[src/rtl/usb_rx_pkg.sv]
// Shared definitions for the USB receive byte assembler: FSM state encoding,
// SYNC byte value and PID width.
// Optional feature macro used by the assembler: USB_RX_STUFF_ERR_EN.
package usb_rx_pkg;

    typedef enum logic [1:0] {
        IDLE = 2'd0,
        HUNT = 2'd1,
        RECV = 2'd2
    } rx_asm_state_t;

    // SYNC field (KJKJKJKK) as it appears after NRZI decode and LSB-first assembly
    localparam logic [7:0] SYNC_BYTE = 8'h80;

    // PID byte width (4-bit PID plus its complement)
    localparam int PID_W = 8;

    // A sample is a real data bit only when strobed, not stuffed and not SE0
    function automatic logic is_accepted(input logic shift_enable,
                                         input logic shift_stop,
                                         input logic eop);
        return shift_enable && !shift_stop && !eop;
    endfunction

endpackage

[src/rtl/usb_rx_byte_assembler_if.sv]
// Bit-level input bundle and byte/status output bundle of the USB receive
// byte assembler. The stuff_error signal exists only when
// USB_RX_STUFF_ERR_EN is defined.
interface usb_rx_byte_assembler_if #(
    parameter int DATA_W = 8
);
    logic              d_orig;
    logic              d_edge;
    logic              shift_enable;
    logic              shift_stop;
    logic              eop;
    logic [DATA_W-1:0] rx_data;
    logic              rx_data_valid;
    logic              sync_detected;
    logic              rx_busy;
    logic              rx_done;
    logic              rx_error;
`ifdef USB_RX_STUFF_ERR_EN
    logic              stuff_error;
`endif

    // Upstream side: bit-unstuff stage feeding bits, consumers reading results
    modport master (
        output d_orig,
        output d_edge,
        output shift_enable,
        output shift_stop,
        output eop,
        input  rx_data,
        input  rx_data_valid,
        input  sync_detected,
        input  rx_busy,
        input  rx_done,
`ifdef USB_RX_STUFF_ERR_EN
        input  stuff_error,
`endif
        input  rx_error
    );

    // Assembler side
    modport slave (
        input  d_orig,
        input  d_edge,
        input  shift_enable,
        input  shift_stop,
        input  eop,
        output rx_data,
        output rx_data_valid,
        output sync_detected,
        output rx_busy,
        output rx_done,
`ifdef USB_RX_STUFF_ERR_EN
        output stuff_error,
`endif
        output rx_error
    );

endinterface

[src/rtl/rx_sipo_shift.sv]
// Serial-in parallel-out right-shift register. New bits enter at the MSB so
// that after WIDTH shifts the first bit received sits in bit 0 (LSB-first).
module rx_sipo_shift #(
    parameter int WIDTH = 8
) (
    input  logic             clk,
    input  logic             n_rst,
    input  logic             clear,
    input  logic             shift,
    input  logic             din,
    output logic [WIDTH-1:0] q
);

    logic [WIDTH-1:0] q_reg;

    // Clear wins over shift so a fresh hunt always starts from all zeros
    always_ff @(posedge clk or negedge n_rst) begin
        if (!n_rst) begin
            q_reg <= '0;
        end else if (clear) begin
            q_reg <= '0;
        end else if (shift) begin
            q_reg <= {din, q_reg[WIDTH-1:1]};
        end
    end

    assign q = q_reg;

endmodule

[src/rtl/usb_rx_byte_assembler.sv]
// USB receive byte assembler: hunts for SYNC, assembles LSB-first bytes and
// frames packets on EOP. All outputs are registered.
// Optional feature macro: USB_RX_STUFF_ERR_EN (adds stuff_error and treats a
// stuffed bit that is not zero as a packet error while receiving).
module usb_rx_byte_assembler
    import usb_rx_pkg::*;
#(
    parameter int              DATA_W       = 8,
    parameter logic [DATA_W-1:0] SYNC_PATTERN = SYNC_BYTE,
    parameter int              SYNC_TIMEOUT = 16
) (
    input  logic                    clk,
    input  logic                    n_rst,
    usb_rx_byte_assembler_if.slave  bus
);

    localparam int BIT_W  = $clog2(DATA_W);
    localparam int HUNT_W = $clog2(SYNC_TIMEOUT + 1);

    rx_asm_state_t     state;
    logic [BIT_W-1:0]  bit_cnt;
    logic [HUNT_W-1:0] hunt_cnt;
    logic [DATA_W-1:0] rx_data_q;
    logic              rx_data_valid_q;
    logic              sync_detected_q;
    logic              rx_busy_q;
    logic              rx_done_q;
    logic              rx_error_q;
`ifdef USB_RX_STUFF_ERR_EN
    logic              stuff_error_q;
`endif

    logic              accepted;
    logic              eop_strobe;
    logic              sr_clear;
    logic              sr_shift;
    logic [DATA_W-1:0] sr_q;
    logic [DATA_W-1:0] sr_shifted;

    assign accepted   = is_accepted(bus.shift_enable, bus.shift_stop, bus.eop);
    assign eop_strobe = bus.shift_enable && bus.eop;
    assign sr_clear   = (state == IDLE) && bus.d_edge;
    assign sr_shift   = accepted && (state != IDLE);
    // Value the shift register will hold after this accepted bit
    assign sr_shifted = {bus.d_orig, sr_q[DATA_W-1:1]};

    rx_sipo_shift #(
        .WIDTH (DATA_W)
    ) u_sipo (
        .clk   (clk),
        .n_rst (n_rst),
        .clear (sr_clear),
        .shift (sr_shift),
        .din   (bus.d_orig),
        .q     (sr_q)
    );

    // Framing FSM with counters and registered status/data outputs.
    // A SYNC match is only considered once a full byte has been shifted in
    // since the hunt started; otherwise the cleared register plus a single 1
    // would already look like 8'h80.
    always_ff @(posedge clk or negedge n_rst) begin
        if (!n_rst) begin
            state           <= IDLE;
            bit_cnt         <= '0;
            hunt_cnt        <= '0;
            rx_data_q       <= '0;
            rx_data_valid_q <= 1'b0;
            sync_detected_q <= 1'b0;
            rx_busy_q       <= 1'b0;
            rx_done_q       <= 1'b0;
            rx_error_q      <= 1'b0;
`ifdef USB_RX_STUFF_ERR_EN
            stuff_error_q   <= 1'b0;
`endif
        end else begin
            rx_data_valid_q <= 1'b0;
            sync_detected_q <= 1'b0;
            rx_done_q       <= 1'b0;
            rx_error_q      <= 1'b0;
`ifdef USB_RX_STUFF_ERR_EN
            stuff_error_q   <= 1'b0;
`endif
            case (state)
                IDLE: begin
                    if (bus.d_edge) begin
                        state     <= HUNT;
                        hunt_cnt  <= '0;
                        rx_busy_q <= 1'b1;
                    end
                end

                HUNT: begin
                    if (eop_strobe) begin
                        rx_error_q <= 1'b1;
                        state      <= IDLE;
                        rx_busy_q  <= 1'b0;
                    end else if (accepted) begin
                        hunt_cnt <= hunt_cnt + HUNT_W'(1);
                        if ((hunt_cnt >= HUNT_W'(DATA_W - 1)) &&
                            (sr_shifted == SYNC_PATTERN)) begin
                            sync_detected_q <= 1'b1;
                            state           <= RECV;
                            bit_cnt         <= '0;
                        end else if (hunt_cnt == HUNT_W'(SYNC_TIMEOUT - 1)) begin
                            rx_error_q <= 1'b1;
                            state      <= IDLE;
                            rx_busy_q  <= 1'b0;
                        end
                    end
                end

                RECV: begin
                    if (eop_strobe) begin
                        // Partial byte is dropped; rx_data keeps the last full byte
                        if (bit_cnt == '0) begin
                            rx_done_q <= 1'b1;
                        end else begin
                            rx_error_q <= 1'b1;
                        end
                        state     <= IDLE;
                        rx_busy_q <= 1'b0;
                    end else if (accepted) begin
                        bit_cnt <= bit_cnt + BIT_W'(1);
                        if (bit_cnt == BIT_W'(DATA_W - 1)) begin
                            rx_data_q       <= sr_shifted;
                            rx_data_valid_q <= 1'b1;
                        end
                    end
`ifdef USB_RX_STUFF_ERR_EN
                    else if (bus.shift_enable && bus.shift_stop && bus.d_orig) begin
                        // A stuffed bit must be a zero; a one means the bus is corrupt
                        stuff_error_q <= 1'b1;
                        rx_error_q    <= 1'b1;
                        state         <= IDLE;
                        rx_busy_q     <= 1'b0;
                    end
`endif
                end

                default: begin
                    state     <= IDLE;
                    rx_busy_q <= 1'b0;
                end
            endcase
        end
    end

    assign bus.rx_data       = rx_data_q;
    assign bus.rx_data_valid = rx_data_valid_q;
    assign bus.sync_detected = sync_detected_q;
    assign bus.rx_busy       = rx_busy_q;
    assign bus.rx_done       = rx_done_q;
    assign bus.rx_error      = rx_error_q;
`ifdef USB_RX_STUFF_ERR_EN
    assign bus.stuff_error   = stuff_error_q;
`endif

endmodule
[src/flat_wrapper.sv]
// flat-port wrapper written by rule: the top's interface ports become plain ports
module usb_rx_byte_assembler_flat import usb_rx_pkg::*;
#(
    parameter int              DATA_W       = 8,
    parameter logic [DATA_W-1:0] SYNC_PATTERN = SYNC_BYTE,
    parameter int              SYNC_TIMEOUT = 16
)
  (clk, n_rst, bus_d_orig, bus_d_edge, bus_shift_enable, bus_shift_stop, bus_eop, bus_rx_data, bus_rx_data_valid, bus_sync_detected, bus_rx_busy, bus_rx_done, bus_rx_error);
  usb_rx_byte_assembler_if #(.DATA_W(DATA_W)) bus_i ();
  input  logic clk;
  input  logic n_rst;
  input wire logic [$bits(bus_i.d_orig)-1:0] bus_d_orig;
  input wire logic [$bits(bus_i.d_edge)-1:0] bus_d_edge;
  input wire logic [$bits(bus_i.shift_enable)-1:0] bus_shift_enable;
  input wire logic [$bits(bus_i.shift_stop)-1:0] bus_shift_stop;
  input wire logic [$bits(bus_i.eop)-1:0] bus_eop;
  output wire logic [$bits(bus_i.rx_data)-1:0] bus_rx_data;
  output wire logic [$bits(bus_i.rx_data_valid)-1:0] bus_rx_data_valid;
  output wire logic [$bits(bus_i.sync_detected)-1:0] bus_sync_detected;
  output wire logic [$bits(bus_i.rx_busy)-1:0] bus_rx_busy;
  output wire logic [$bits(bus_i.rx_done)-1:0] bus_rx_done;
  output wire logic [$bits(bus_i.rx_error)-1:0] bus_rx_error;
  assign bus_i.d_orig = bus_d_orig;
  assign bus_i.d_edge = bus_d_edge;
  assign bus_i.shift_enable = bus_shift_enable;
  assign bus_i.shift_stop = bus_shift_stop;
  assign bus_i.eop = bus_eop;
  assign bus_rx_data = bus_i.rx_data;
  assign bus_rx_data_valid = bus_i.rx_data_valid;
  assign bus_sync_detected = bus_i.sync_detected;
  assign bus_rx_busy = bus_i.rx_busy;
  assign bus_rx_done = bus_i.rx_done;
  assign bus_rx_error = bus_i.rx_error;
  usb_rx_byte_assembler #(.DATA_W(DATA_W), .SYNC_PATTERN(SYNC_PATTERN), .SYNC_TIMEOUT(SYNC_TIMEOUT)) u_core (.clk(clk), .n_rst(n_rst), .bus(bus_i));
endmodule
[config.mk]
export PLATFORM = ihp-sg13g2
export DESIGN_NAME = usb_rx_byte_assembler_flat
export DESIGN_NICKNAME = d
export VERILOG_FILES = /design/src/rtl/usb_rx_pkg.sv /design/src/rtl/usb_rx_byte_assembler_if.sv /design/src/rtl/rx_sipo_shift.sv /design/src/rtl/usb_rx_byte_assembler.sv /design/src/flat_wrapper.sv
export SDC_FILE = /design/constraint.sdc
export NUM_CORES = 1
export LEC_CHECK = 0
export BUFFER_PORTS_ARGS = -buffer_cell sg13g2_buf_2
export CORE_MARGIN = 20
export CORE_UTILIZATION = 50
export DETAILED_ROUTE_END_ITERATION = 8
export GPL_TIMING_DRIVEN = 1
export PLACE_DENSITY = 0.72
export SETUP_SLACK_MARGIN = 0.4
export SYNTH_ARGS = -nofsm -noshare
export SYNTH_HDL_FRONTEND = slang
export SYNTH_SLANG_ARGS = --single-unit
export TNS_END_PERCENT = 50
[constraint.sdc]
create_clock -name clk -period 1.1 [get_ports clk]
set_input_delay 0.11 -clock clk [delete_from_list [all_inputs] [get_ports clk]]
set_output_delay 0.11 -clock clk [all_outputs]
set_load 0.02 [all_outputs]
[ihp-sg13g2_excerpts/config.mk]
# Some lines of ihp-sg13g2/config.mk
# A value set with ?= is a default, which the design's own settings replace.
export DONT_USE_CELLS += \
sg13g2_lgcp_1 \
sg13g2_sighold \
sg13g2_slgcp_1 \
sg13g2_dfrbp_2
export MIN_ROUTING_LAYER    ?= Metal2
export MAX_ROUTING_LAYER    ?= Metal5
[ihp-sg13g2_excerpts/tech.lef]
# Some lines of ihp-sg13g2/lef/sg13g2_tech.lef
LAYER Metal1
  TYPE ROUTING ;
  DIRECTION HORIZONTAL ;
  PITCH 0.42 ;
  WIDTH 0.16 ;
END Metal1
LAYER Metal2
  TYPE ROUTING ;
  DIRECTION VERTICAL ;
  PITCH 0.48 ;
  WIDTH 0.20 ;
END Metal2
LAYER Metal3
  TYPE ROUTING ;
  DIRECTION HORIZONTAL ;
  PITCH 0.42 ;
  WIDTH 0.20 ;
END Metal3
LAYER Metal4
  TYPE ROUTING ;
  DIRECTION VERTICAL ;
  PITCH 0.48 ;
  WIDTH 0.20 ;
END Metal4
LAYER Metal5
  TYPE ROUTING ;
  DIRECTION HORIZONTAL ;
  PITCH 0.42 ;
  WIDTH 0.20 ;
END Metal5
# Some lines of ihp-sg13g2/lef/sg13g2_stdcell.lef
SITE CoreSite
  CLASS CORE ;
  SIZE 0.48 BY 3.78 ;
END CoreSite
[ihp-sg13g2_excerpts/setRC.tcl]
# Some lines of ihp-sg13g2/setRC.tcl
# kohm/um and pF/um, for estimates until the routed wires are extracted.
set_layer_rc -layer Metal2 -resistance 2.53519E-03 -capacitance 1.69121E-04
set_layer_rc -layer Metal3 -resistance 1.54329E-03 -capacitance 1.82832E-04
set_layer_rc -layer Metal4 -resistance 6.31424E-04 -capacitance 1.66454E-04
set_layer_rc -layer Metal5 -resistance 6.84051E-04 -capacitance 8.57431E-05
set_wire_rc -signal -resistance 2.07259E-03 -capacitance 1.73072E-04
set_wire_rc -clock -resistance 2.48603E-03 -capacitance 1.44812E-04
[ihp-sg13g2_excerpts/cells.lib]
/* Parts of the Liberty data used for synthesis and timing (excerpt, values as in the source). It
   holds, for a selection of cell families, the type with the most total area after synthesis of the
   first run. Some cells of the worst setup path after layout of the first run are included. Some of
   that path's arcs have their delay table, with only the index points near the path's slews and
   loads. The other tables are samples, cut to their first index points. Everything else is left
   out. */
/* ihp-sg13g2/lib/sg13g2_stdcell_typ_1p20V_25C.lib */
library (sg13g2_stdcell_typ_1p20V_25C) {
  delay_model : table_lookup;
  capacitive_load_unit (1,pf);
  leakage_power_unit : "1pW";
  time_unit : "1ns";
  voltage_unit : "1V";
  nom_temperature : 25;
  nom_voltage : 1.2;
  operating_conditions (sg13g2_stdcell_typ_1p20V_25C) {
    process : 1;
    temperature : 25;
    voltage : 1.2;
  }
  power_lut_template (POWER_7x7ds1) {
    variable_1 : input_transition_time;
    variable_2 : total_output_net_capacitance;
  }
  lu_table_template (TIMING_DELAY_7x7ds1) {
    variable_1 : input_net_transition;
    variable_2 : total_output_net_capacitance;
  }
  power_lut_template (passive_POWER_7x1ds1) {
    variable_1 : input_transition_time;
  }
  cell (sg13g2_buf_1) {
    area : 7.2576;
    pin (X) {
      direction : "output";
      function : "A";
      max_capacitance : 0.3;
      timing () {
        related_pin : "A";
        timing_sense : positive_unate;
        timing_type : combinational;
        cell_rise (TIMING_DELAY_7x7ds1) {
          index_1 ("0.0186, 0.0966, 0.174, 0.3294");
          index_2 ("0.001, 0.0234");
          values ( \
            "0.0497009, 0.115315", \
            "0.0829743, 0.149228", \
            "0.103788, 0.170779", \
            "0.132908, 0.202704" \
          );
        }
      }
    }
    pin (A) {
      direction : "input";
      capacitance : 0.00226339;
    }
  }
  cell (sg13g2_buf_2) {
    area : 9.072;
    pin (X) {
      direction : "output";
      function : "A";
      max_capacitance : 0.6;
      timing () {
        related_pin : "A";
        timing_sense : positive_unate;
        timing_type : combinational;
        cell_fall (TIMING_DELAY_7x7ds1) {
          index_1 ("0.0966, 0.174");
          index_2 ("0.001, 0.0468");
          values ( \
            "0.0973287, 0.160149", \
            "0.121182, 0.185907" \
          );
        }
      }
    }
    pin (A) {
      direction : "input";
      capacitance : 0.00261926;
    }
  }
  cell (sg13g2_dfrbpq_1) {
    area : 48.9888;
    cell_leakage_power : 510.516;
    pin (Q) {
      direction : "output";
      function : "IQ";
      max_capacitance : 0.3;
    }
    pin (CLK) {
      direction : "input";
      capacitance : 0.00276968;
      internal_power () {
        rise_power (passive_POWER_7x1ds1) {
          index_1 ("0.0186, 0.0966");
          values ( \
            "0.0110468, 0.0106605" \
          );
        }
      }
    }
    pin (D) {
      direction : "input";
      capacitance : 0.00141962;
    }
    pin (RESET_B) {
      direction : "input";
      capacitance : 0.00508666;
    }
    ff (IQ,IQN) {
      clear : "RESET_B'";
      clocked_on : "CLK";
      next_state : "D";
    }
  }
  cell (sg13g2_dfrbpq_2) {
    area : 50.8032;
    pin (Q) {
      direction : "output";
      function : "IQ";
      max_capacitance : 0.6;
      timing () {
        related_pin : "CLK";
        timing_sense : non_unate;
        timing_type : rising_edge;
        cell_fall (TIMING_DELAY_7x7ds1) {
          index_1 ("0.0186, 0.0966");
          index_2 ("0.001, 0.0468");
          values ( \
            "0.166796, 0.229169", \
            "0.204373, 0.266674" \
          );
        }
      }
    }
    pin (CLK) {
      direction : "input";
      capacitance : 0.00277906;
    }
    pin (D) {
      direction : "input";
      capacitance : 0.00142328;
    }
    pin (RESET_B) {
      direction : "input";
      capacitance : 0.00513072;
    }
    ff (IQ,IQN) {
      clear : "RESET_B'";
      clocked_on : "CLK";
      next_state : "D";
    }
  }
  cell (sg13g2_mux2_1) {
    area : 18.144;
    cell_leakage_power : 246.339;
    pin (X) {
      direction : "output";
      function : "(!S*A0)+(S*A1)";
      max_capacitance : 0.3;
      internal_power () {
        related_pin : "S";
        rise_power (POWER_7x7ds1) {
          index_1 ("0.0186, 0.0966, 0.174");
          index_2 ("0.001, 0.0234, 0.039");
          values ( \
            "0.00907677, 0.00945737, 0.00948487", \
            "0.00898543, 0.00934673, 0.00940513", \
            "0.00895423, 0.00924473, 0.00930633" \
          );
        }
      }
    }
    pin (A0) {
      direction : "input";
      capacitance : 0.00278055;
    }
    pin (A1) {
      direction : "input";
      capacitance : 0.00288461;
    }
    pin (S) {
      direction : "input";
      capacitance : 0.00505031;
    }
  }
  cell (sg13g2_nand4_1) {
    area : 10.8864;
    pin (Y) {
      direction : "output";
      function : "!(A*B*C*D)";
      max_capacitance : 0.3;
      timing () {
        related_pin : "A";
        timing_sense : negative_unate;
        timing_type : combinational;
        cell_fall (TIMING_DELAY_7x7ds1) {
          index_1 ("0.0186, 0.0966, 0.174");
          index_2 ("0.001, 0.0234");
          values ( \
            "0.0571422, 0.23621", \
            "0.0832838, 0.269501", \
            "0.101703, 0.302745" \
          );
        }
      }
    }
    pin (A) {
      direction : "input";
      capacitance : 0.00287103;
    }
    pin (B) {
      direction : "input";
      capacitance : 0.00301034;
    }
    pin (C) {
      direction : "input";
      capacitance : 0.00302907;
    }
    pin (D) {
      direction : "input";
      capacitance : 0.00299934;
    }
  }
  cell (sg13g2_nor3_2) {
    area : 16.3296;
    pin (Y) {
      direction : "output";
      function : "!(A+B+C)";
      max_capacitance : 0.6;
      timing () {
        related_pin : "B";
        timing_sense : negative_unate;
        timing_type : combinational;
        cell_rise (TIMING_DELAY_7x7ds1) {
          index_1 ("0.0186, 0.0966");
          index_2 ("0.001, 0.0468");
          values ( \
            "0.0646975, 0.269395", \
            "0.0892436, 0.298488" \
          );
        }
      }
    }
    pin (A) {
      direction : "input";
      capacitance : 0.00575969;
    }
    pin (B) {
      direction : "input";
      capacitance : 0.0057518;
    }
    pin (C) {
      direction : "input";
      capacitance : 0.00557185;
    }
  }
  cell (sg13g2_nor4_2) {
    area : 21.7728;
    pin (Y) {
      direction : "output";
      function : "!(A+B+C+D)";
      max_capacitance : 0.6;
      timing () {
        related_pin : "A";
        timing_sense : negative_unate;
        timing_type : combinational;
        cell_rise (TIMING_DELAY_7x7ds1) {
          index_1 ("0.0186, 0.0966");
          index_2 ("0.001, 0.0468");
          values ( \
            "0.111204, 0.386114", \
            "0.13666, 0.41212" \
          );
        }
      }
    }
    pin (A) {
      direction : "input";
      capacitance : 0.00575888;
    }
    pin (B) {
      direction : "input";
      capacitance : 0.00571716;
    }
    pin (C) {
      direction : "input";
      capacitance : 0.00567206;
    }
    pin (D) {
      direction : "input";
      capacitance : 0.00553397;
    }
  }
  cell (sg13g2_o21ai_1) {
    area : 9.072;
    cell_leakage_power : 126.64;
    pin (Y) {
      direction : "output";
      function : "!((A1+A2)*B1)";
      max_capacitance : 0.3;
      timing () {
        related_pin : "A2";
        timing_sense : negative_unate;
        timing_type : combinational;
        cell_fall (TIMING_DELAY_7x7ds1) {
          index_1 ("0.0186, 0.0966");
          index_2 ("0.001, 0.0234, 0.039");
          values ( \
            "0.0393224, 0.133673, 0.19786", \
            "0.0625656, 0.168741, 0.233757" \
          );
        }
      }
    }
    pin (A1) {
      direction : "input";
      capacitance : 0.00337155;
    }
    pin (A2) {
      direction : "input";
      capacitance : 0.0033406;
    }
    pin (B1) {
      direction : "input";
      capacitance : 0.00320963;
    }
  }
}
* Use of the excerpt's cells after synthesis of the first run *
instances and area
  cell type                      count  total area (µm²)
  dfrbpq_1                       30     1469.7
  mux2_1                         10     181.4
  o21ai_1                        15     136.1
  nor4_2                         2      43.5
  nor3_2                         2      32.7
  nand4_1                        2      21.8
  buf_2                          1      9.1
  buf_1                          1      7.3
  types not in the excerpt (23)  77     722.1
  total                          140    2623.5

* Slew, load and delay along the final worst setup path of the first run *
With extracted wires. A load is pins plus wire; the timer also models wire resistance, so a delay can differ from the table's value at that load.

start of the path
  path kind = register to register
  launch clock arrival = 0.2120 ns

arc by arc
  cell type  timing arc  transitions  input wire delay (ns)  input transition (ns)  fanout  output load (pF)  cell delay (ns)
  dfrbpq_2   CLK->Q      rise->fall   0.0000                 0.0380                 2       0.0112            0.1900
  nor4_2     A->Y        fall->rise   0.0001                 0.0306                 1       0.0053            0.1411
  nand4_1    A->Y        rise->fall   0.0000                 0.1096                 1       0.0060            0.1286
  buf_2      A->X        fall->fall   0.0001                 0.1108                 2       0.0119            0.1167
  nor3_2     B->Y        fall->rise   0.0000                 0.0332                 3       0.0123            0.1198
  buf_1      A->X        rise->rise   0.0001                 0.1136                 1       0.0045            0.0978
  o21ai_1    A2->Y       rise->fall   0.0000                 0.0313                 1       0.0040            0.0558

end of the path
  arrival time = 1.0623 ns
  data required time = 1.1937 ns
  setup slack = 0.1314 ns

==> flow_summary_export.csv, run 1 <==
group,metric,value,unit
die,num_rows,18,
die,die-area,12640,um^2
timing,worstMarginPinSlew,217.6,ps
setup_path,critPathSlowestCell,"dfrbpq_2",
grt,track_usage,5.227,%
route,vias_per_cell,5.937,
clock_network,clk_path_buf_depth,2,
timing,fmax,1.032,GHz
timing,final.setup.tns,0,ps
grt,grt_pass1_vias,1171,
synthesis,syn_inst,140,
placed_design,placed_cells,168,
placed_design,gp_congestion,0.4842,
status,status,"complete, no violations",
final_layout,nets,208,
final_layout,fin_cells,206,
die,die_w,112.4,um
timing,rsz0062_at_grt,"yes",
clock_network,clkSinkCount,30,
die,die_height,112.4,um
route,drc,0,
route,vias,1223,
setup_path,worst_ep_required_time,1190,ps
placed_design,port_buffers,19,
synthesis,synth_cell_type_count,31,
route,dr.pass1.iters,4,
setup_path,startpoint_type,"flip-flop",
clock_network,tritoncts,"built",
setup_path,crit_path_max_fanout,3,
timing,slew_headroom,91.32,%
setup_path,cpLargestDelayFamily,"simple AND/OR/NAND/NOR gates",
timing,drv_slew,0,
synthesis,ys.warnings.count,1,
grt,antenna_found_initial,0,
flow_run,cap_viol_max_count,0,
final_layout,nFillCells,252,
die,core,4899,um^2
power,power.density,924.2,nW/um^2
placed_design,place_area,2847,um^2
grt,grt_max_degree,9,
final_layout,final_area,3297,um^2
setup_path,crit_path_end_kind,"flip-flop",
synthesis,synth-seq-area-share,56.02,%
synthesis,synth_nets,147,
die,start_util,53.56,%
synthesis,syn-cell-area,2624,um^2
timing,fin_hold_ws,85.22,ps
synthesis,yosys_register_bits,30,
grt,grt-ovfl-total,0,
setup_path,worstPathArrival,1060,ps
timing,drv_fanout,0,
setup_path,crit_chain,"nor4_2 -> nand4_1 -> buf_2 -> nor3_2 -> buf_1 -> o21ai_1",
final_layout,syn2layout_area_growth,25.66,%
route,wl_per_cell,22.70,um
placed_design,dp_slack,9.891,ps
clock_network,clk_latency,220,ps
clock_network,htreeDepth,3,
route,dr.first_iter.drc_count,112,
setup_path,worst-path-buf-inv,2,
die,io_pins,20,
die,tap_cells,0,
power,p_leak,117.5,nW
final_layout,final_layout_size_suffix_gt1_share,31.07,%
grt,grt_pass1_wl,7.178,mm
power,ir_drop,7.341,mV
clock_network,clk_pin_slew_worst_paths,40,ps
timing,hold_violations,0,
min_path,hp-class,"input pin to flip-flop",
timing,finalCritPeriodShare,88.06,%
setup_path,cp_slowest_stage_delay,190,ps
timing,fin_ws,131.4,ps
synthesis,syn_area_per_cell,18.74,um^2
timing,finClkSkew,8.615,ps
route,drt.antenna.violating_nets,0,
timing,setup_viol,0,
placed_design,dp_hpwl,3.163,mm
final_layout,n_antenna_cell,0,
timing,min_period,968.6,ps
clock_network,numCtsBuffers,9,
final_layout,largest_reg_flops,8,
setup_path,crit_type,"flip-flop to flip-flop",
clock_network,cts-root-buf,"buf_4",
route,routed_wirelength,4.676,mm
==> synth_stat cells, drive strengths merged <==
master	n	area [um^2]
and4	2	29.03
nand3	4	36.29
or2	1	9.072
a21o	3	38.10
or3	1	12.70
inv	8	43.55
mux2	11	201.4
a22oi	2	21.70
nand3b	1	12.70
xnor2	2	29.03
o21ai	15	136.1
nand2	20	152.4
nand2b	6	65.32
and3	1	12.70
a21oi	5	45.36
nand4	2	21.77
dfrbpq	30	1470
and2	3	27.22
nor2b	1	9.072
nor2	6	43.55
nor3	8	87.09
nor4	4	65.32
buf	4	54.43
==> through the flow <==
stage	power, mW	utilization, %
after floorplan	2.145	-
after global placement	2.276	58.11
after detailed placement	2.290	58.11
after CTS	2.968	64.67
after global routing	3.181	67.30
final	3.047	67.30
==> where the power goes <==
part / switching [mW] / total [mW] / internal [mW]
logic: 0.296 / 0.565 / 0.269
registers: 0.125 / 1.86 / 1.73
clock network: 0.270 / 0.625 / 0.355
==> layout make-up <==
| cell class | count | area (um^2) | area share (%) |
|---|---|---|---|
| Multi-Input combinational cell | 98 | 1096 | 33.24 |
| Clock inverter | 2 | 10.89 | 0.3302 |
| Sequential cell | 30 | 1484 | 45.02 |
| Timing Repair Buffer | 54 | 495.3 | 15.02 |
| Clock buffer | 14 | 166.9 | 5.063 |
| Inverter | 8 | 43.55 | 1.321 |
==> worst reg2reg max path: stages, from the launching register on <==
cell and delay, ps:
dfrbpq_2 190, nor4_2 140, nand4_1 130, buf_2 120, nor3_2 120, buf_1 100
o21ai_1 60
==> what timing repair did <==
| action | CTS | global route |
|---|---|---|
| resized for setup | 8 | 16 |
| pin swaps | 8 | 5 |
| hold buffers | 0 | 0 |
| setup buffers | 13 | 9 |
| gates cloned | 0 | 0 |
| endpoints found under the setup margin | 30 | 30 |
==> logic make-up (layout without fill, tap and decap cells) <==
family / count (synthesis) / count (layout) / share of synthesized area (%)
buffers and inverters: 12 / 78 / 3.735
and+or+nand+nor: 60 / 60 / 22.27
DFF: 30 / 30 / 56.02
AOI/OAI and AO/OA: 25 / 25 / 9.195
muxes: 11 / 11 / 7.677
xor gates and xnor gates: 2 / 2 / 1.107
==> per-layer routing <==
| metal | wire (um) | global-route usage (%) | vias to the layer above |
|---|---|---|---|
| Metal5 | 0 | 0 | - |
| Metal3 | 2006 | 8.252 | 29 |
| Metal1 | - | - | 639 |
| Metal4 | 155 | 0 | 0 |
| Metal2 | 2513 | 13.31 | 555 |
==> cell usage in the layout (no fill, tap or decap), drive strengths merged <==
cell and n:
a21o 3, a21oi 5, a22oi 2, and2 3, and3 1, and4 2, buf 68, dfrbpq 30
inv 10, mux2 11, nand2 20, nand2b 6, nand3 4, nand3b 1, nand4 2, nor2 6
nor2b 1, nor3 8, nor4 4, o21ai 15, or2 1, or3 1, xnor2 2
==> final timing paths <==
kind	end	cells after the start	slack, ps	from
max	u_core.bit_cnt[2]	6	130	u_core.u_sipo.q[5]
min	u_core.u_sipo.q[7]	3	90	bus_d_orig
max reg2reg	u_core.bit_cnt[2]	6	130	u_core.u_sipo.q[5]
min reg2reg	u_core.u_sipo.q[1]	2	310	u_core.u_sipo.q[2]
max in group asynchronous	u_core.bus.rx_error	2	670	n_rst
min in group asynchronous	u_core.hunt_cnt[3]	1	140	n_rst
(Power assumes the default switching activity.)
==> run 2: changes to the inputs <==
- CELL_PAD_IN_SITES_DETAIL_PLACEMENT: default -> 0
- CELL_PAD_IN_SITES_GLOBAL_PLACEMENT: default -> 1
- CORE_ASPECT_RATIO: default -> 1.4
- CORE_UTILIZATION: 50 -> 46
- PLACE_DENSITY: 0.72 -> default
- PLACE_DENSITY_LB_ADDON: default -> 0.1
==> run 2 against run 1 <==
Global-route usage grew 0.080 points. Wire length is 0.36% higher. Hold slack worse by 16 ps. Combinational power down 4.1%. Clock skew hardly changed. Cell count shrank 1.5%. Sequential power is essentially flat. First-iteration DRC count is 40% lower. Via count is 4.5% lower. Maximum frequency fell by 5.6%. Core utilization fell by 5.9 points. Die area up 6.2%. Critical path type unchanged. Critical endpoint is now u_core.bit_cnt[1].
==> flow_summary_export.csv, run 2 (synthesis gave the netlist of run 1 again) <==
group,metric,value,unit
timing,worstMarginPinSlew,236.8,ps
clock_network,clkSinkCount,30,
flow_run,cap_viol_max_count,0,
grt,track_usage,5.308,%
setup_path,crit_path_end_kind,"flip-flop",
route,wl_per_cell,23.12,um
final_layout,final_layout_size_suffix_gt1_share,27.59,%
die,tap_cells,0,
power,power.density,919.9,nW/um^2
timing,min_period,1026,ps
setup_path,crit_type,"flip-flop to flip-flop",
die,die_height,129.4,um
timing,finalCritPeriodShare,93.28,%
route,dr.first_iter.drc_count,67,
route,drt.antenna.violating_nets,0,
die,die-area,13430,um^2
clock_network,clk_pin_slew_worst_paths,40,ps
timing,hold_violations,0,
clock_network,tritoncts,"built",
clock_network,clk_path_buf_depth,2,
timing,final.setup.tns,0,ps
route,drc,0,
clock_network,htreeDepth,3,
die,core,5269,um^2
die,num_rows,22,
setup_path,crit_path_max_fanout,4,
route,vias,1168,
final_layout,largest_reg_flops,8,
die,start_util,49.79,%
final_layout,final_cell_mix,"buf_1 (29), dfrbpq_1 (26), buf_2 (24)",
timing,rsz0062_at_grt,"yes",
setup_path,startpoint_type,"flip-flop",
setup_path,r2r-start,"u_core.u_sipo.q[1]",
clock_network,clk_latency,220,ps
final_layout,nFillCells,279,
power,p_leak,144.3,nW
placed_design,port_buffers,19,
clock_network,numCtsBuffers,9,
clock_network,hold_buffers,0,
setup_path,worst_ep_required_time,1200,ps
setup_path,worstPathArrival,1130,ps
final_layout,syn2layout_area_growth,23.24,%
route,dr.pass1.iters,4,
grt,antenna_found_initial,0,
grt,grt_pass1_wl,7.365,mm
timing,drv_fanout,0,
placed_design,gp_congestion,0.4734,
die,die_w,103.8,um
placed_design,dp_hpwl,3.465,mm
timing,fmax,0.9745,GHz
grt,grt-ovfl-total,0,
grt,grt_pass1_vias,1181,
final_layout,nets,208,
min_path,worstHoldStart,"bus_d_orig",
final_layout,mostFrequentLayoutCell,"buf_1",
timing,fin_hold_ws,69.26,ps
route,vias_per_cell,5.754,
setup_path,startpoint,"u_core.u_sipo.q[1]",
die,io_pins,20,
timing,slew_headroom,90.56,%
final_layout,n_antenna_cell,0,
route,routed_wirelength,4.693,mm
grt,grt_max_degree,9,
status,status,"complete, no violations",
min_path,hp-class,"input pin to flip-flop",
timing,drv_slew,0,
clock_network,cts-root-buf,"buf_4",
timing,finClkSkew,8.638,ps
timing,setup_viol,0,
power,ir_drop,6.592,mV
## run 2: path summary, 6_finish.rpt
kind	endpoint	slack, ps	cells after the start
min in group asynchronous	u_core.bus.rx_busy	130	1
hold reg to reg	u_core.u_sipo.q[1]	310	2
max in group asynchronous	u_core.bit_cnt[0]	660	2
setup reg to reg	u_core.bit_cnt[1]	70	6
setup / recovery	u_core.bit_cnt[1]	70	6
hold / removal	u_core.u_sipo.q[7]	70	3
## run 2: final cells by class
cell class                 instances  area [um^2]  share of cell area [%]
clock inverter                     2        10.89                  0.3367
clock buffer                      11        145.2                   4.489
sequential                        30         1477                   45.68
timing repair buffer              54        475.4                   14.70
inverter                           8        43.55                   1.347
multi-input combinational         98         1081                   33.45
## run 2: what timing repair did
| item | in CTS | in global routing |
|---|---|---|
| pin swaps | 9 | 4 |
| endpoints found under the setup margin | 30 | 30 |
| setup buffers | 11 | 7 |
| resized for setup | 12 | 3 |
## run 2: power breakdown
part | internal, mW | switching (mW)
logic | 0.250 | 0.292
registers | 1.72 | 0.125
clock network | 0.324 | 0.260
total | 2.30 | 0.677
## run 2: critical path, stage by stage (launching register included)
cell and delay, ps:
dfrbpq_2 190, nor4_2 160, nand4_1 140, buf_2 130
nor3_2 150, buf_1 120, nor2_2 30
## run 2: metrics by stage
| step | util (%) | instance area [um^2] | power (mW) | std cells | setup WS [ps] |
|---|---|---|---|---|---|
| 3_3_place_gp | 54.51 | 2872 | 2.310 | 172 | 66.59 |
| 2_1_floorplan | - | 2631 | 2.145 | 140 | 201.2 |
| 6_report | 61.36 | 3233 | 2.974 | 203 | 73.87 |
| 5_1_grt | 61.36 | 3233 | 3.111 | 203 | 7.786 |
| 3_5_place_dp | 54.51 | 2872 | 2.324 | 172 | 23.91 |
| 4_1_cts | 60.02 | 3163 | 2.958 | 196 | 77.36 |
## run 2: routing by layer
metal / vias up / global-route usage (%) / wire, um
Metal1: 634 / - / -
Metal2: 515 / 14.89 / 2719
Metal3: 19 / 7.461 / 1903
Metal4: 0 / 0 / 70
Metal5: - / 0 / 0
==> run 3: changes to the inputs <==
- CORE_ASPECT_RATIO: 1.4 -> default
- CORE_UTILIZATION: 46 -> 50
- CTS_BUF_LIST: default -> sg13g2_buf_8
- clock period: 1.1 -> 1.2 ns (I/O delays scaled with it)
==> run 3 against run 2 <==
Critical path depth down 1. Power rose by 2.4%. First-iteration DRC count fell by 16%. Cell count shrank 3.4%.
==> flow_summary_export.csv, run 3 (synthesis gave the netlist of run 1 again) <==
group,metric,value,unit
final_layout,largest_reg_flops,8,
timing,fin_ws,232.7,ps
timing,drv_fanout,0,
grt,antenna_found_initial,0,
power,seqPwrFrac,56.4,%
placed_design,port_buffers,19,
timing,hold_violations,0,
setup_path,crit_type,"flip-flop to flip-flop",
placed_design,dp_hpwl,3.482,mm
route,wl_per_cell,25.21,um
route,dr.first_iter.drc_count,56,
grt,grt_max_degree,9,
route,vias,1190,
timing,worstMarginPinSlew,233.3,ps
route,metal4_length,63,um
grt,grt_pass1_wl,7.826,mm
power,clockPowerShare,28.2,%
placed_design,gp_congestion,0.4875,
clock_network,clk_latency,170,ps
grt,grt-ovfl-total,0,
final_layout,syn2layout_area_growth,24.48,%
final_layout,final_cell_mix,"buf_1 (23), dfrbpq_1 (23), buf_2 (19)",
placed_design,dp_slack,119.6,ps
setup_path,crit_chain,"nand2_1 -> nor4_2 -> nand2_2 -> buf_8 -> mux2_1",
setup_path,worstPathArrival,1000,ps
min_path,hold_depth,3,
die,die-area,12640,um^2
clock_network,tritoncts,"built",
setup_path,worst_ep_required_time,1240,ps
flow_run,cap_viol_max_count,0,
clock_network,clk_path_buf_depth,2,
die,die_height,112.4,um
timing,setup_viol,0,
route,metal2Wirelength,2.841,mm
final_layout,fin_cells,196,
route,routed_wirelength,4.942,mm
timing,min_period,967.3,ps
route,drc,0,
clock_network,cts-root-buf,"buf_8",
die,die_w,112.4,um
timing,fmax,1.034,GHz
setup_path,crit_path_max_fanout,4,
power,intPower,2.367,mW
timing,drv_slew,0,
clock_network,numCtsBuffers,9,
timing,finClkSkew,3.280,ps
min_path,hp-class,"input pin to flip-flop",
route,dr.pass1.iters,4,
setup_path,crit_path_end_kind,"flip-flop",
status,status,"complete, no violations",
grt,track_usage,5.991,%
route,drt.antenna.violating_nets,0,
grt,grt_pass1_vias,1205,
final_layout,n_antenna_cell,0,
route,vias_per_cell,6.071,
timing,finalCritPeriodShare,80.61,%
placed_design,placed_cells,168,
die,tap_cells,0,
clock_network,clkSinkCount,30,
final_layout,nFillCells,244,
power,p_leak,122.0,nW
die,num_rows,18,
die,io_pins,20,
power,p_sw_share,22.32,%
clock_network,htreeDepth,3,
route,dr_wl_metal3,2.037,mm
final_layout,final_layout_size_suffix_gt1_share,27.55,%
power,ir_drop,7.113,mV
setup_path,critPathSlowestCell,"dfrbpq_1",
setup_path,rr_worst_depth,5,
die,core,4899,um^2
timing,final.setup.tns,0,ps
power,pwr-share-comb,15.4,%
die,start_util,53.56,%
setup_path,cp_slowest_stage_delay,210,ps
power,p_switching,679.8,uW
power,power.density,932.8,nW/um^2
final_layout,nets,200,
timing,slew_headroom,90.69,%
clock_network,clk_pin_slew_worst_paths,20,ps
timing,rsz0062_at_grt,"yes",
setup_path,startpoint_type,"flip-flop",
## run 3: changes by cell type in the layout (fill, tap and decap cells not counted), sizes merged
cell | before | now
buf | 65 | 55
inv | 10 | 13
## run 3: area by class of cell
cell class	count	area, um^2	area share (%)
flip-flops and latches	30	1482	45.39
multi-input cells	98	1085	33.22
repair buffers	46	415.5	12.72
clock buffers	9	212.3	6.500
inverters	8	43.55	1.333
clock inverters	5	27.22	0.8333
## run 3: per-layer routing
layer | GRT usage [%] | up-vias | share of wire, %
Metal2 | 15.78 | 546 | 57
Metal1 | - | 622 | -
Metal3 | 9.059 | 22 | 41
Metal5 | 0 | - | 0
Metal4 | 0 | 0 | 1.3
## run 3: through the flow
step                hold WS [ps]  util (%)  power (mW)  instance area (um^2)
finish                     165.1     66.67       3.047                  3266
global route               156.5     66.67       3.167                  3266
CTS                        123.9     65.96       3.023                  3231
detailed placement         301.3     58.04       2.109                  2843
global placement           298.0     58.04       2.101                  2843
floorplan                  215.6         -       1.967                  2631
## run 3: worst paths after layout
path	start	end	slack (ps)
setup / recovery	u_core.bit_cnt[0]	u_core.bus.rx_data[4]	230
hold / removal	bus_d_orig	u_core.u_sipo.q[7]	170
setup reg to reg	u_core.bit_cnt[0]	u_core.bus.rx_data[4]	230
hold reg to reg	u_core.u_sipo.q[2]	u_core.u_sipo.q[1]	310
max in group asynchronous	n_rst	u_core.bus.rx_data[4]	710
min in group asynchronous	n_rst	u_core.hunt_cnt[2]	180
## run 3: what timing repair did
item                                    4_1_cts  5_1_grt
hold buffers                                  0        0
resized for setup                             7        8
endpoints found under the setup margin       29       29
pin swaps                                     7        6
setup buffers                                14        0
hold endpoints to repair                      0        0
## run 3: power groups by stage
stage	registers [mW]	clock network (mW)	logic, mW
floorplan	1.69	0	0.272
global placement	1.71	0	0.388
detailed placement	1.72	0	0.394
CTS	1.70	0.877	0.449
global route	1.73	0.918	0.518
finish	1.72	0.860	0.470
## run 3: worst max-delay path: cells and delay by family (launching register included)
family	cells	cell delay, ps
muxes	1	150
DFF	1	210
buffers and inverters	1	100
and+or+nand+nor	3	370
